$ cat config.mk
export PLATFORM = asap7
export DESIGN_NAME = mem_access_unit
export DESIGN_NICKNAME = d
export VERILOG_FILES = /design/src/rtl/mem_access_unit.sv
export SDC_FILE = /design/constraint.sdc
export NUM_CORES = 1
export LEC_CHECK = 0
export BUFFER_PORTS_ARGS = -buffer_cell BUFx4_ASAP7_75t_R
export CORE_MARGIN = 3
export CORE_UTILIZATION = 35
export CORNER = TC
export CTS_CLUSTER_DIAMETER = 10
export DETAILED_ROUTE_END_ITERATION = 7
export GPL_ROUTABILITY_DRIVEN = 0
export PLACE_DENSITY_LB_ADDON = 0.2
export SLEW_MARGIN = 10
export SYNTH_ARGS = -nofsm -noshare
export SYNTH_HDL_FRONTEND = slang
export SYNTH_SLANG_ARGS = --single-unit
$ cat constraint.sdc
# times in ps, capacitances in fF
create_clock -name clk -period 526 [get_ports clk]
set_clock_uncertainty 10 [all_clocks]
set_input_delay 78.9 -clock clk [delete_from_list [all_inputs] [get_ports clk]]
set_output_delay 78.9 -clock clk [all_outputs]
set_load 1 [all_outputs]
$ cat src/rtl/mem_access_unit.sv
// Memory-stage load/store unit: one instruction at a time, req/gnt/rvalid data-memory
// handshake, load formatting into DDT. Optional misalignment trap: MEM_ACCESS_MISALIGN_TRAP_EN.
module mem_access_unit #(
    parameter int unsigned TIMEOUT   = 16,
    parameter logic [31:0] RESET_DDT = 32'h0000_0000
) (
    input  logic        clk,
    input  logic        rst_n,
    input  logic        in_valid,
    output logic        in_ready,
    input  logic [31:0] inst,
    input  logic [31:0] addr,
    input  logic [31:0] wdata,
    output logic        mem_req,
    output logic        mem_we,
    output logic [31:0] mem_addr,
    output logic [3:0]  mem_be,
    output logic [31:0] mem_wdata,
    input  logic        mem_gnt,
    input  logic        mem_rvalid,
    input  logic [31:0] mem_rdata,
    output logic        done,
    output logic [31:0] DDT,
    output logic        err
);

    typedef enum logic [1:0] {
        ST_IDLE = 2'd0,
        ST_REQ  = 2'd1,
        ST_WAIT = 2'd2,
        ST_DONE = 2'd3
    } state_t;

    localparam logic [6:0] OP_LOAD  = 7'b0000011;
    localparam logic [6:0] OP_STORE = 7'b0100011;
    localparam int         CNT_W    = (TIMEOUT > 2) ? $clog2(TIMEOUT) : 1;
    localparam logic [CNT_W-1:0] CNT_LIM = CNT_W'(TIMEOUT - 1);

    // funct3[1:0]: 00 byte, 01 halfword, 1x word (covers LW aliases)
    function automatic logic [3:0] calc_be(input logic [2:0] f3, input logic [1:0] o);
        logic [3:0] be;
        case (f3[1:0])
            2'b00:   be = 4'b0001 << o;
            2'b01:   be = 4'b0011 << {o[1], 1'b0};
            default: be = 4'b1111;
        endcase
        return be;
    endfunction

    function automatic logic [31:0] calc_wdata(input logic [2:0] f3, input logic [31:0] d);
        logic [31:0] w;
        case (f3[1:0])
            2'b00:   w = {4{d[7:0]}};
            2'b01:   w = {2{d[15:0]}};
            default: w = d;
        endcase
        return w;
    endfunction

    function automatic logic [31:0] fmt_load(input logic [2:0] f3, input logic [1:0] o,
                                             input logic [31:0] d);
        logic [7:0]  b;
        logic [15:0] h;
        logic [31:0] r;
        case (o)
            2'b00:   b = d[7:0];
            2'b01:   b = d[15:8];
            2'b10:   b = d[23:16];
            2'b11:   b = d[31:24];
            default: b = d[7:0];
        endcase
        h = o[1] ? d[31:16] : d[15:0];
        case (f3)
            3'b000:  r = {{24{b[7]}}, b};
            3'b001:  r = {{16{h[15]}}, h};
            3'b100:  r = {24'h00_0000, b};
            3'b101:  r = {16'h0000, h};
            default: r = d;
        endcase
        return r;
    endfunction

    state_t            state_r;
    state_t            state_nxt_s;
    logic [CNT_W-1:0]  cnt_r;
    logic [CNT_W-1:0]  cnt_nxt_s;
    logic              in_ready_r;
    logic              mem_req_r;
    logic              mem_we_r;
    logic [31:0]       mem_addr_r;
    logic [3:0]        mem_be_r;
    logic [31:0]       mem_wdata_r;
    logic              done_r;
    logic              done_nxt_s;
    logic              err_r;
    logic              err_nxt_s;
    logic [31:0]       ddt_r;
    logic [31:0]       ddt_nxt_s;
    logic [2:0]        f3_r;
    logic [1:0]        off_r;
    logic              is_load_r;
    logic              launch_s;
    logic              is_load_s;
    logic              is_store_s;
    logic              is_mem_s;
    logic              misalign_s;
    logic              unused_s;

    assign is_load_s  = (inst[6:0] == OP_LOAD);
    assign is_store_s = (inst[6:0] == OP_STORE);
    assign is_mem_s   = is_load_s | is_store_s;
    assign unused_s   = ^{inst[31:15], inst[11:7]};

`ifdef MEM_ACCESS_MISALIGN_TRAP_EN
    assign misalign_s = is_mem_s &&
                        (((inst[13:12] == 2'b01) && addr[0]) ||
                         (inst[13] && (addr[1:0] != 2'b00)));
`else
    assign misalign_s = 1'b0;
`endif

    // Next-state, timeout counter and completion values
    always_comb begin
        state_nxt_s = state_r;
        cnt_nxt_s   = cnt_r;
        done_nxt_s  = 1'b0;
        err_nxt_s   = 1'b0;
        ddt_nxt_s   = ddt_r;
        launch_s    = 1'b0;
        case (state_r)
            ST_IDLE: begin
                if (in_valid && in_ready_r) begin
                    if (is_mem_s && !misalign_s) begin
                        state_nxt_s = ST_REQ;
                        launch_s    = 1'b1;
                    end else begin
                        state_nxt_s = ST_DONE;
                        done_nxt_s  = 1'b1;
                        err_nxt_s   = misalign_s;
                    end
                end else begin
                    state_nxt_s = ST_IDLE;
                end
            end
            ST_REQ: begin
                if (mem_gnt) begin
                    state_nxt_s = ST_WAIT;
                    cnt_nxt_s   = '0;
                end else begin
                    state_nxt_s = ST_REQ;
                end
            end
            ST_WAIT: begin
                // A response arriving on the limit cycle still completes normally
                if (mem_rvalid) begin
                    state_nxt_s = ST_DONE;
                    done_nxt_s  = 1'b1;
                    if (is_load_r) begin
                        ddt_nxt_s = fmt_load(f3_r, off_r, mem_rdata);
                    end else begin
                        ddt_nxt_s = ddt_r;
                    end
                end else if (cnt_r == CNT_LIM) begin
                    state_nxt_s = ST_DONE;
                    done_nxt_s  = 1'b1;
                    err_nxt_s   = 1'b1;
                end else begin
                    cnt_nxt_s = cnt_r + {{(CNT_W-1){1'b0}}, 1'b1};
                end
            end
            ST_DONE: begin
                state_nxt_s = ST_IDLE;
            end
            default: begin
                state_nxt_s = ST_IDLE;
            end
        endcase
    end

    // State register and registered handshake/result outputs
    always_ff @(posedge clk or negedge rst_n) begin
        if (!rst_n) begin
            state_r     <= ST_IDLE;
            cnt_r       <= '0;
            in_ready_r  <= 1'b0;
            mem_req_r   <= 1'b0;
            mem_we_r    <= 1'b0;
            mem_addr_r  <= 32'h0000_0000;
            mem_be_r    <= 4'b0000;
            mem_wdata_r <= 32'h0000_0000;
            done_r      <= 1'b0;
            err_r       <= 1'b0;
            ddt_r       <= RESET_DDT;
            f3_r        <= 3'b000;
            off_r       <= 2'b00;
            is_load_r   <= 1'b0;
        end else begin
            state_r    <= state_nxt_s;
            cnt_r      <= cnt_nxt_s;
            in_ready_r <= (state_nxt_s == ST_IDLE);
            mem_req_r  <= (state_nxt_s == ST_REQ);
            done_r     <= done_nxt_s;
            err_r      <= err_nxt_s;
            ddt_r      <= ddt_nxt_s;
            if (launch_s) begin
                mem_we_r    <= is_store_s;
                mem_addr_r  <= {addr[31:2], 2'b00};
                mem_be_r    <= calc_be(inst[14:12], addr[1:0]);
                mem_wdata_r <= calc_wdata(inst[14:12], wdata);
                f3_r        <= inst[14:12];
                off_r       <= addr[1:0];
                is_load_r   <= is_load_s;
            end
        end
    end

    assign in_ready  = in_ready_r;
    assign mem_req   = mem_req_r;
    assign mem_we    = mem_we_r;
    assign mem_addr  = mem_addr_r;
    assign mem_be    = mem_be_r;
    assign mem_wdata = mem_wdata_r;
    assign done      = done_r;
    assign err       = err_r;
    assign DDT       = ddt_r;

endmodule
$ cat asap7_excerpts/config.mk
# Some lines of asap7/config.mk
# A value set with ?= is a default, which the design's own settings replace.
export DONT_USE_CELLS          = *x1p*_ASAP7* *xp*_ASAP7*
export DONT_USE_CELLS          += SDF* ICG*
export IO_PLACER_H             ?= M4
export IO_PLACER_V             ?= M5
export PLACE_DENSITY ?= 0.60
export MIN_ROUTING_LAYER       ?= M2
export MIN_CLK_ROUTING_LAYER   ?= M4
export MAX_ROUTING_LAYER       ?= M7
$ cat asap7_excerpts/tech.lef
# Some lines of asap7/lef/asap7_tech_1x_201209.lef
LAYER M2
  TYPE ROUTING ;
  DIRECTION HORIZONTAL ;
  WIDTH 0.018 ;
  PITCH 0.045 0.036 ;
END M2
LAYER M3
  TYPE ROUTING ;
  DIRECTION VERTICAL ;
  PITCH 0.036 ;
  WIDTH 0.018 ;
END M3
LAYER M4
  TYPE ROUTING ;
  DIRECTION HORIZONTAL ;
  PITCH 0.048 ;
  WIDTH 0.024 ;
END M4
LAYER M5
  TYPE ROUTING ;
  DIRECTION VERTICAL ;
  PITCH 0.048 ;
  WIDTH 0.024 ;
END M5
LAYER M6
  TYPE ROUTING ;
  DIRECTION HORIZONTAL ;
  PITCH 0.064 ;
  WIDTH 0.032 ;
END M6
LAYER M7
  TYPE ROUTING ;
  DIRECTION VERTICAL ;
  PITCH 0.064 ;
  WIDTH 0.032 ;
  TYPE ROUTING ;
  DIRECTION VERTICAL ;
END M7
# Some lines of asap7/lef/asap7sc7p5t_28_R_1x_220121a.lef
SITE asap7sc7p5t
  CLASS CORE ;
  SIZE 0.054 BY 0.270 ;
END asap7sc7p5t
$ cat asap7_excerpts/setRC.tcl
# Some lines of asap7/setRC.tcl
# kohm/um and fF/um, for estimates until the routed wires are extracted.
set_layer_rc -layer M2 -resistance 4.62311E-02 -capacitance 1.84542E-01
set_layer_rc -layer M3 -resistance 3.63251E-02 -capacitance 1.53955E-01
set_layer_rc -layer M4 -resistance 2.03083E-02 -capacitance 1.89434E-01
set_layer_rc -layer M5 -resistance 1.93005E-02 -capacitance 1.71593E-01
set_layer_rc -layer M6 -resistance 1.18619E-02 -capacitance 1.76146E-01
set_layer_rc -layer M7 -resistance 1.25311E-02 -capacitance 1.47030E-01
set_wire_rc -signal -resistance 3.23151E-02 -capacitance 1.73323E-01
set_wire_rc -clock -resistance 5.13971E-02 -capacitance 1.44549E-01
$ cat asap7_excerpts/cells.lib
/* An excerpt, not the whole library; the values are those that the flow read. It holds, for a
   selection of cell families, the type with the most total area after synthesis. Some cells of the
   worst setup path after layout are included. Delay tables are given for some arcs of that path,
   cut to the rows and columns near its slews and loads. Where several tables fit an arc's edges,
   the slowest sets its delay; tables that set no delay on this path are left out. Further tables
   are examples, with their first few index points only. All files have the units and conditions of
   the first. Other cells, attributes and tables are omitted. */
/* asap7/lib/NLDM/asap7sc7p5t_AO_RVT_TT_nldm_211120.lib.gz */
library (asap7sc7p5t_AO_RVT_TT_nldm_211120) {
  delay_model : table_lookup;
  capacitive_load_unit (1,ff);
  leakage_power_unit : "1pW";
  time_unit : "1ps";
  voltage_unit : "1V";
  nom_temperature : 25;
  nom_voltage : 0.7;
  operating_conditions (PVT_0P7V_25C) {
    process : 1;
    temperature : 25;
    voltage : 0.7;
  }
  cell (AO21x1_ASAP7_75t_R) {
    area : 0.08748;
    leakage_power () {
      value : 121.333;
    }
    pin (Y) {
      direction : output;
      function : "(A1 * A2) + (B)";
      max_capacitance : 46.08;
    }
    pin (A1) {
      direction : input;
      capacitance : 0.556025;
      rise_capacitance : 0.556025;
      fall_capacitance : 0.547479;
    }
    pin (A2) {
      direction : input;
      capacitance : 0.57002;
      rise_capacitance : 0.57002;
      fall_capacitance : 0.56961;
    }
    pin (B) {
      direction : input;
      capacitance : 0.570737;
      rise_capacitance : 0.56451;
      fall_capacitance : 0.570737;
    }
  }
}
/* asap7/lib/NLDM/asap7sc7p5t_INVBUF_RVT_TT_nldm_220122.lib.gz */
library (asap7sc7p5t_INVBUF_RVT_TT_nldm_211120) {
  lu_table_template (delay_template_7x7_x1) {
    variable_1 : input_net_transition;
    variable_2 : total_output_net_capacitance;
  }
  cell (BUFx2_ASAP7_75t_R) {
    area : 0.0729;
    leakage_power () {
      value : 136.426;
    }
    pin (Y) {
      direction : output;
      function : "A";
      max_capacitance : 92.16;
    }
    pin (A) {
      direction : input;
      capacitance : 0.534279;
      rise_capacitance : 0.534279;
      fall_capacitance : 0.53423;
    }
  }
  cell (BUFx3_ASAP7_75t_R) {
    area : 0.08748;
    pin (Y) {
      direction : output;
      function : "A";
      max_capacitance : 92.16;
      timing () {
        related_pin : "A";
        timing_sense : positive_unate;
        timing_type : combinational;
        cell_fall (delay_template_7x7_x1) {
          index_1 ("80, 160, 320");
          index_2 ("5.76, 11.52, 23.04");
          values ( \
            "43.3931, 50.3196, 63.009", \
            "55.7983, 62.9923, 75.8811", \
            "72.6856, 80.5673, 93.6845" \
          );
        }
      }
    }
    pin (A) {
      direction : input;
      capacitance : 0.62959;
      rise_capacitance : 0.62959;
      fall_capacitance : 0.629566;
    }
  }
  cell (INVx1_ASAP7_75t_R) {
    area : 0.04374;
    leakage_power () {
      value : 51.1588;
    }
    pin (Y) {
      direction : output;
      function : "!A";
      max_capacitance : 46.08;
    }
    pin (A) {
      direction : input;
      capacitance : 0.619928;
      rise_capacitance : 0.619928;
      fall_capacitance : 0.619647;
    }
  }
  cell (INVx2_ASAP7_75t_R) {
    area : 0.05832;
    pin (Y) {
      direction : output;
      function : "!A";
      max_capacitance : 92.16;
      timing () {
        related_pin : "A";
        timing_sense : negative_unate;
        timing_type : combinational;
        cell_fall (delay_template_7x7_x1) {
          index_1 ("40, 80, 160");
          index_2 ("1.44, 2.88, 5.76");
          values ( \
            "12.5998, 17.2747, 24.2315", \
            "16.4394, 22.9061, 32.6405", \
            "21.1929, 30.1373, 43.4081" \
          );
        }
      }
    }
    pin (A) {
      direction : input;
      capacitance : 1.19281;
      rise_capacitance : 1.19281;
      fall_capacitance : 1.19161;
    }
  }
}
/* asap7/lib/NLDM/asap7sc7p5t_OA_RVT_TT_nldm_211120.lib.gz */
library (asap7sc7p5t_OA_RVT_TT_nldm_211120) {
  lu_table_template (delay_template_7x7_x1) {
    variable_1 : input_net_transition;
    variable_2 : total_output_net_capacitance;
  }
  cell (OA211x2_ASAP7_75t_R) {
    area : 0.11664;
    pin (Y) {
      direction : output;
      function : "(A1 * B * C) + (A2 * B * C)";
      max_capacitance : 92.16;
      timing () {
        related_pin : "C";
        timing_sense : positive_unate;
        timing_type : combinational;
        when : "(A1 * A2 * B)";
        cell_fall (delay_template_7x7_x1) {
          index_1 ("10, 20");
          index_2 ("1.44, 2.88");
          values ( \
            "38.6479, 42.7264", \
            "42.104, 46.1781" \
          );
        }
      }
    }
    pin (A1) {
      direction : input;
      capacitance : 0.488092;
      rise_capacitance : 0.483123;
      fall_capacitance : 0.488092;
    }
    pin (A2) {
      direction : input;
      capacitance : 0.516908;
      rise_capacitance : 0.516651;
      fall_capacitance : 0.516908;
    }
    pin (B) {
      direction : input;
      capacitance : 0.393812;
      rise_capacitance : 0.393812;
      fall_capacitance : 0.387549;
    }
    pin (C) {
      direction : input;
      capacitance : 0.404454;
      rise_capacitance : 0.404454;
      fall_capacitance : 0.395856;
    }
  }
}
/* asap7/lib/NLDM/asap7sc7p5t_SEQ_RVT_TT_nldm_220123.lib */
library (asap7sc7p5t_SEQ_RVT_TT_nldm_220123) {
  lu_table_template (delay_template_7x7) {
    variable_1 : input_net_transition;
    variable_2 : total_output_net_capacitance;
  }
  power_lut_template (passive_power_template_7x1) {
    variable_1 : input_transition_time;
  }
  cell (DFFASRHQNx1_ASAP7_75t_R) {
    area : 0.37908;
    leakage_power () {
      value : 288.555;
    }
    pin (QN) {
      direction : output;
      function : "IQN";
      max_capacitance : 46.08;
      timing () {
        related_pin : "CLK";
        timing_sense : non_unate;
        timing_type : rising_edge;
        cell_rise (delay_template_7x7) {
          index_1 ("10, 20, 40");
          index_2 ("2.88, 5.76, 11.52");
          values ( \
            "66.7304, 80.8384, 105.117", \
            "70.0939, 84.197, 108.496", \
            "75.668, 89.7751, 114.05" \
          );
        }
      }
    }
    pin (CLK) {
      direction : input;
      capacitance : 0.462899;
      rise_capacitance : 0.462899;
      fall_capacitance : 0.461096;
      internal_power () {
        when : "(!D * !RESETN * !SETN * !QN)";
        rise_power (passive_power_template_7x1) {
          index_1 ("5, 10");
          values ( \
            "0.267014, 0.264108" \
          );
        }
      }
    }
    pin (D) {
      direction : input;
      capacitance : 0.561679;
      rise_capacitance : 0.561679;
      fall_capacitance : 0.558755;
    }
    pin (RESETN) {
      direction : input;
      capacitance : 0.73979;
      rise_capacitance : 0.73979;
      fall_capacitance : 0.737324;
    }
    pin (SETN) {
      direction : input;
      capacitance : 1.07945;
      rise_capacitance : 1.07724;
      fall_capacitance : 1.07945;
    }
    ff (IQN,IQNN) {
      clear : "!SETN";
      clocked_on : "CLK";
      next_state : "!D";
      preset : "!RESETN";
    }
  }
}
/* asap7/lib/NLDM/asap7sc7p5t_SIMPLE_RVT_TT_nldm_211120.lib.gz */
library (asap7sc7p5t_SIMPLE_RVT_TT_nldm_211120) {
  cell (AND3x1_ASAP7_75t_R) {
    area : 0.08748;
    leakage_power () {
      value : 100.76;
    }
    pin (Y) {
      direction : output;
      function : "(A * B * C)";
      max_capacitance : 46.08;
    }
    pin (A) {
      direction : input;
      capacitance : 0.589755;
      rise_capacitance : 0.589102;
      fall_capacitance : 0.589755;
    }
    pin (B) {
      direction : input;
      capacitance : 0.553015;
      rise_capacitance : 0.553015;
      fall_capacitance : 0.541101;
    }
    pin (C) {
      direction : input;
      capacitance : 0.55229;
      rise_capacitance : 0.55229;
      fall_capacitance : 0.539277;
    }
  }
}
## Yosys cells after proc, flatten, opt, wreduce, memory -nomap -nowiden

Cells that the tools add are included.

| word-level totals | value |
|---|---|
| bits in registers | 115 |
| input port bits | 133 |
| output and inout port bits | 105 |
| word-level logic and storage cells | 69 |

| cells by class | value |
|---|---|
| add/subtract/negate cells | 1 |
| equality and inequality tests | 17 |
| shifts and indexed selects | 2 |
| multiplexer cells | 25 |
| bitwise logic cells | 1 |
| reductions and logical operators | 9 |

Operators by type and width:

| operator | count |
|---|---|
| $pmux W32 S4 | 1 |
| $pmux W32 S2 | 1 |
| $pmux W8 S4 | 1 |
| $mux W16 | 1 |
| $pmux W4 S2 | 2 |
| $mux W4 | 3 |
| $mux W2 | 5 |
| $mux W1 | 9 |
| $eq A2 B1 Y1 const B | 4 |
| $eq A2 B2 Y1 const B | 4 |
| $logic_not A2 Y1 | 4 |
| $pmux W2 S4 | 1 |
| $eq A7 B2 Y1 const B | 1 |
| $eq A7 B6 Y1 const B | 1 |
| $eq A3 B3 Y1 const B | 2 |
| $ne A2 B2 Y1 const B | 3 |
| $add A4 B1 Y4 const B | 1 |
| $eq A4 B4 Y1 const B | 1 |
| $reduce_and A4 Y1 | 1 |
| $shl A1 B2 Y4 const A | 1 |
| $shl A2 B2 Y4 const A | 1 |
| $eq A3 B1 Y1 const B | 1 |
| $logic_not A3 Y1 | 1 |
| $reduce_and A3 Y1 | 1 |
| other kinds (4) | 4 |

## Depth between registers and ports, before layout

| depth | value |
|---|---|
| depth in word-level cells | 6 |
| mapped depth | 6 |
| mapped depth without buffers | 4 |

## Worst setup path before layout

Ideal clock, no wire load.

| timing path | value |
|---|---|
| path type | input -> register |
| start point | input port inst[6] |
| end point | register mem_wdata_r[19] (netlist: mem_wdata[19]) |
| arrival | 241.7 ps |
| required time | 497.1 ps |
| path slack | 255.5 ps |
| stages on the path | 6 |
| path through | NOR2x1 -> AND4x1 -> BUFx2 -> BUFx2 -> AO21x1 -> OA21x2 |

| on the way | value |
|---|---|
| cells in the longest elaborated chain, start to end | 5 |
| elaborated cells on any way between the ends | 6 |
| classes of those cells | eq/ne: 2; mux: 3; bitwise: 1 |

Ends and longest elaborated chain:

| element | RTL line | RTL |
|---|---|---|
| start: declaration | 11 | `input logic [31:0] inst,` |
| $eq A7 B2 Y1 / $eq A7 B6 Y1 (equally long branches) | 109, 110 |  |
| $or A1 B1 Y1 (*) | 111 | `assign is_mem_s = is_load_s \| is_store_s;` |
| $mux W1 (*) | 133 | `if (is_mem_s && !misalign_s) begin` |
| $mux W1 (*) | 132 | `if (in_valid && in_ready_r) begin` |
| $mux W1 (*) | 130 | `case (state_r)` |
| end signal: assignment | 209 | `mem_wdata_r <= calc_wdata(inst[14:12], wdata);` |
| end: declaration | 92 | `logic [31:0] mem_wdata_r;` |

Every way passes the cells marked *; elsewhere a longest branch is shown, timed or not.
A chain may end at the register's enable or synchronous reset.

## Final worst setup path

| timing path | value |
|---|---|
| start point | register state_r[0] |
| end point | register ddt_r[7] (netlist: DDT[7]) |

| on the way | value |
|---|---|
| cells in the longest elaborated chain, start to end | 2 |

Ends and longest elaborated chain:

| element | RTL line | RTL |
|---|---|---|
| start: declaration | 83 | `state_t state_r;` |
| start signal: assignment | 198 | `state_r <= state_nxt_s;` |
| $eq A2 B2 Y1 | 130 |  |
| $reduce_and A3 Y1 (no line) | n/a |  |
| end signal: assignment | 204 | `ddt_r <= ddt_nxt_s;` |
| end: declaration | 97 | `logic [31:0] ddt_r;` |

Every way passes these cells.

## The excerpt's cells in the synthesized netlist

Instances and area:

| cell type | count | total area (um2) |
|---|---|---|
| DFFASRHQNx1 | 115 | 43.594 |
| AO21x1 | 132 | 11.547 |
| INVx1 | 134 | 5.861 |
| AND3x1 | 53 | 4.636 |
| BUFx2 | 43 | 3.135 |
| OA211x2 | 8 | 0.933 |
| BUFx3 | 3 | 0.262 |
| INVx2 | 2 | 0.117 |
| types not in the excerpt (23) | 186 | 20.835 |
| all cells | 676 | 90.921 |

## Worst setup path after layout, arc by arc

Extracted parasitics: loads include the wires, and delays are computed at the effective capacitance, not at the whole load.

| launch | value |
|---|---|
| path type | register -> register |
| launch clock arrival | 82.0 ps |

Arc by arc:

| cell type | arc | edges | input wire delay (ps) | input slew (ps) | load (fF) | cell delay (ps) |
|---|---|---|---|---|---|---|
| DFFASRHQNx1 | CLK -> QN | rise -> rise | 0.0 | 14.3 | 6.18 | 83.7 |
| INVx2 | A -> Y | rise -> fall | 0.8 | 68.5 | 3.33 | 22.5 |
| OR4x1 | C -> Y | fall -> fall | 0.1 | 26.7 | 15.25 | 90.1 |
| BUFx3 | A -> Y | fall -> fall | 2.3 | 120.4 | 19.52 | 60.7 |
| OR3x1 | C -> Y | fall -> fall | 7.9 | 61.2 | 0.47 | 36.4 |
| OA211x2 | C -> Y | fall -> fall | 0.0 | 11.2 | 0.81 | 37.3 |

| end of the path | value |
|---|---|
| arrival | 424.0 ps |
| required time | 589.9 ps |
| path slack | 165.9 ps |

==> impl_metrics.tcl <==
set metrics [dict create \
    clockBufferDepth 2 \
    hold_violations 0 \
    synth_cell_types 31 \
    crit_required_ps 590 \
    ctsHoldBuffers 0 \
    fin_crit_ps 360 \
    grt_max_degree 87 \
    critPathTopFamily "simple AND/OR/NAND/NOR gates" \
    routedWlPerCell_um 2.52 \
    path_depth 5 \
    critPathLaunchType "flop" \
    yosysTopAreaCellShare_pct 47.9 \
    ctsResizeCount 0 \
    rsz0062_at_grt "no" \
    ir_drop_uv 4060 \
    synth_area_leaders "DFFASRHQNx1, AO21x1, INVx1" \
    drc 0 \
    track_usage_pct 6.83 \
    cp_cell_sequence "INVx2 > OR4x1 > BUFx3 > OR3x1 > OA211x2" \
    dieWidth_um 22.1 \
    yosysWarnings 1 \
    clock.fmax_ghz 2.78 \
    synth_cells 676 \
    cts.sinks 115 \
    totalWireLength_um 2810 \
    fillers 1405 \
    r2r_start "state_r[0]" \
    hpwl_um 2150 \
    first_iter_violations 206 \
    avgSynthCellArea_sq_um 0.134 \
    die_h_um 22.1 \
    grt_pass1_wl_um 4120 \
    fin_crit_sh_pct 68.5 \
    via_per_inst 6.42 \
    clockRootBuffer "BUFx4" \
    ant_nets 0 \
    num_io_pins 238 \
    ys_ff_latch 115 \
    final_max_slew_viol_count 0 \
    maxSlewHeadroom_pct 15.7 \
    r2r_cells 5 \
    cts_made_buffers 17 \
    die_area_sq_um 489 \
    routed-via-count 7154 \
    cts_tree "built" \
    reg2reg_slack_ps 166 \
    fp-row-count 58 \
    end_kind "flop" \
    critical_path_class "flop to flop" \
    p_leak_nw 101 \
    start_util_pct 36.1 \
    syn_area_sq_um 90.9 \
    io_buffer_count 213 \
    setup_viol_count_final 0 \
    status "finished, final reports clean" \
    cp_slowest_cell "OR4x1" \
    grt_pass1_vias 6884 \
    path_buf_inv 2 \
    hp-class "input pin to async pin" \
    critPathMaxFanout 23 \
    dr.pass1.iters 4 \
    clk_latency_ps 83 \
    yosysSeqAreaShare_pct 47.9 \
    hold_ws_ps 3.40 \
    cp_data_arrival_time_ps 424 \
    post-cts-setup-buffers 0 \
    r2r-end "DDT[7]" \
    synth_top_cell_by_area "DFFASRHQNx1" \
    drv_cap 0 \
    power_per_cell_area_nw_per_um2 8580 \
    final_layout_size_suffix_gt1_share_pct 36.9 \
    grt_overflow 0 \
    coreArea_sq_um 252 \
    nNetsFinal 1118 \
    setup_tns_ps 0 \
    clkTransAtPathRegs_ps 16 \
    htreeDepth 4 \
    diodes 0 \
    worst_pin_slew_ps 270 \
    area_growth_pct 35.7 \
    slowest_delay_ps 90 \
]
-- per-layer routing --
layer	track usage [%]	share of wire (%)	up-vias	wire length, um
M7	0	0	-	0
M6	0	0	0	0
M5	3.64	8.6	0	242
M4	5.64	16	129	457
M3	11.5	40	446	1130
M2	13.4	35	3847	983
M1	-	-	2732	-
-- flip-flops by register name, indices dropped and copies added (netlist names) --
register,cells
DDT,32
mem_addr,30
mem_req,1
off_r,2
done,1
state_r,2
mem_we,1
is_load_r,1
cnt_r,4
mem_be,4
f3_r,3
in_ready,1
mem_wdata,32
err,1
-- stage by stage --
| step | setup WS, ps | util [%] | instances | cell area, sq um | power [W] |
|---|---|---|---|---|---|
| CTS | 167 | 48.9 | 1114 | 123 | 0.00107 |
| floorplan | 255 | - | 791 | 96.0 | 0.000616 |
| detailed placement | 153 | 47.0 | 1082 | 118 | 0.000792 |
| global route | 152 | 48.9 | 1114 | 123 | 0.00111 |
| global placement | 157 | 47.0 | 1082 | 118 | 0.000791 |
| finish | 166 | 48.9 | 1114 | 123 | 0.00106 |
-- synth_stat cells --
master	instances
AND2x2	46
AND3x1	53
AND4x1	8
AND5x1	1
AO211x2	1
AO21x1	132
AO221x1	2
AO32x1	1
AOI211x1	1
AOI21x1	17
AOI221x1	10
AOI22x1	1
BUFx2	43
BUFx3	3
DFFASRHQNx1	115
INVx1	134
INVx2	2
NAND2x1	19
NOR2x1	6
OA211x2	8
OA21x2	24
OA221x2	5
OA22x2	17
OA31x2	1
OAI21x1	4
OR2x2	10
OR3x1	4
OR3x2	1
OR4x1	5
TIEHIx1	1
TIELOx1	1
-- worst max-delay path by stage --
stage | startpoint | end | slack (ps)
after floorplan | inst[6] | mem_wdata[19] | 255
after global placement | mem_rvalid | DDT[7] | 157
after detailed placement | mem_rvalid | DDT[7] | 153
after CTS | state_r[0] | DDT[7] | 167
after global routing | state_r[0] | DDT[7] | 152
final | state_r[0] | DDT[7] | 166
-- cell usage in the layout (no fill, tap or decap), drive strengths merged, types with 6 or more instances in the layout --
master and instances:
BUF 242, INV 147, AO21 132, DFFASRHQN 115, TIEHI 115, AND3 53, AND2 46, OA21 24
NAND2 19, AOI21 17, OA22 17, AOI221 10, OR2 10, AND4 8, OA211 8, NOR2 6
-- kinds of logic (layout without fill, tap and decap cells) --
family                 Yosys count  count (layout)  share of synthesized area (%)
AO/OA/AOI/OAI                  224             224                           26.7
AND/OR/NAND/NOR                153             153                           15.0
other                            2             117                         0.0962
buffers and inverters          182             389                           10.3
flip-flops                     115             115                           47.9
-- report_power, final --
group	switching [W]	leakage (nW)	internal [W]	total (W)
clock network	0.000118	6.86	0.000162	0.000279
registers	0.0000417	18.8	0.000315	0.000357
logic	0.000187	75.0	0.000235	0.000422
-- final cells by class --
cell class,count,area (sq um),area share [%]
repair buffers,221,22.6,18.3
well taps,116,3.38,2.74
flip-flops and latches,115,43.6,35.3
tie cells,117,5.12,4.15
clock buffers,21,3.92,3.18
multi-input cells,377,37.9,30.7
clock inverters,11,0.933,0.756
inverters,136,5.98,4.85
Power figures use the tool's default switching activity.
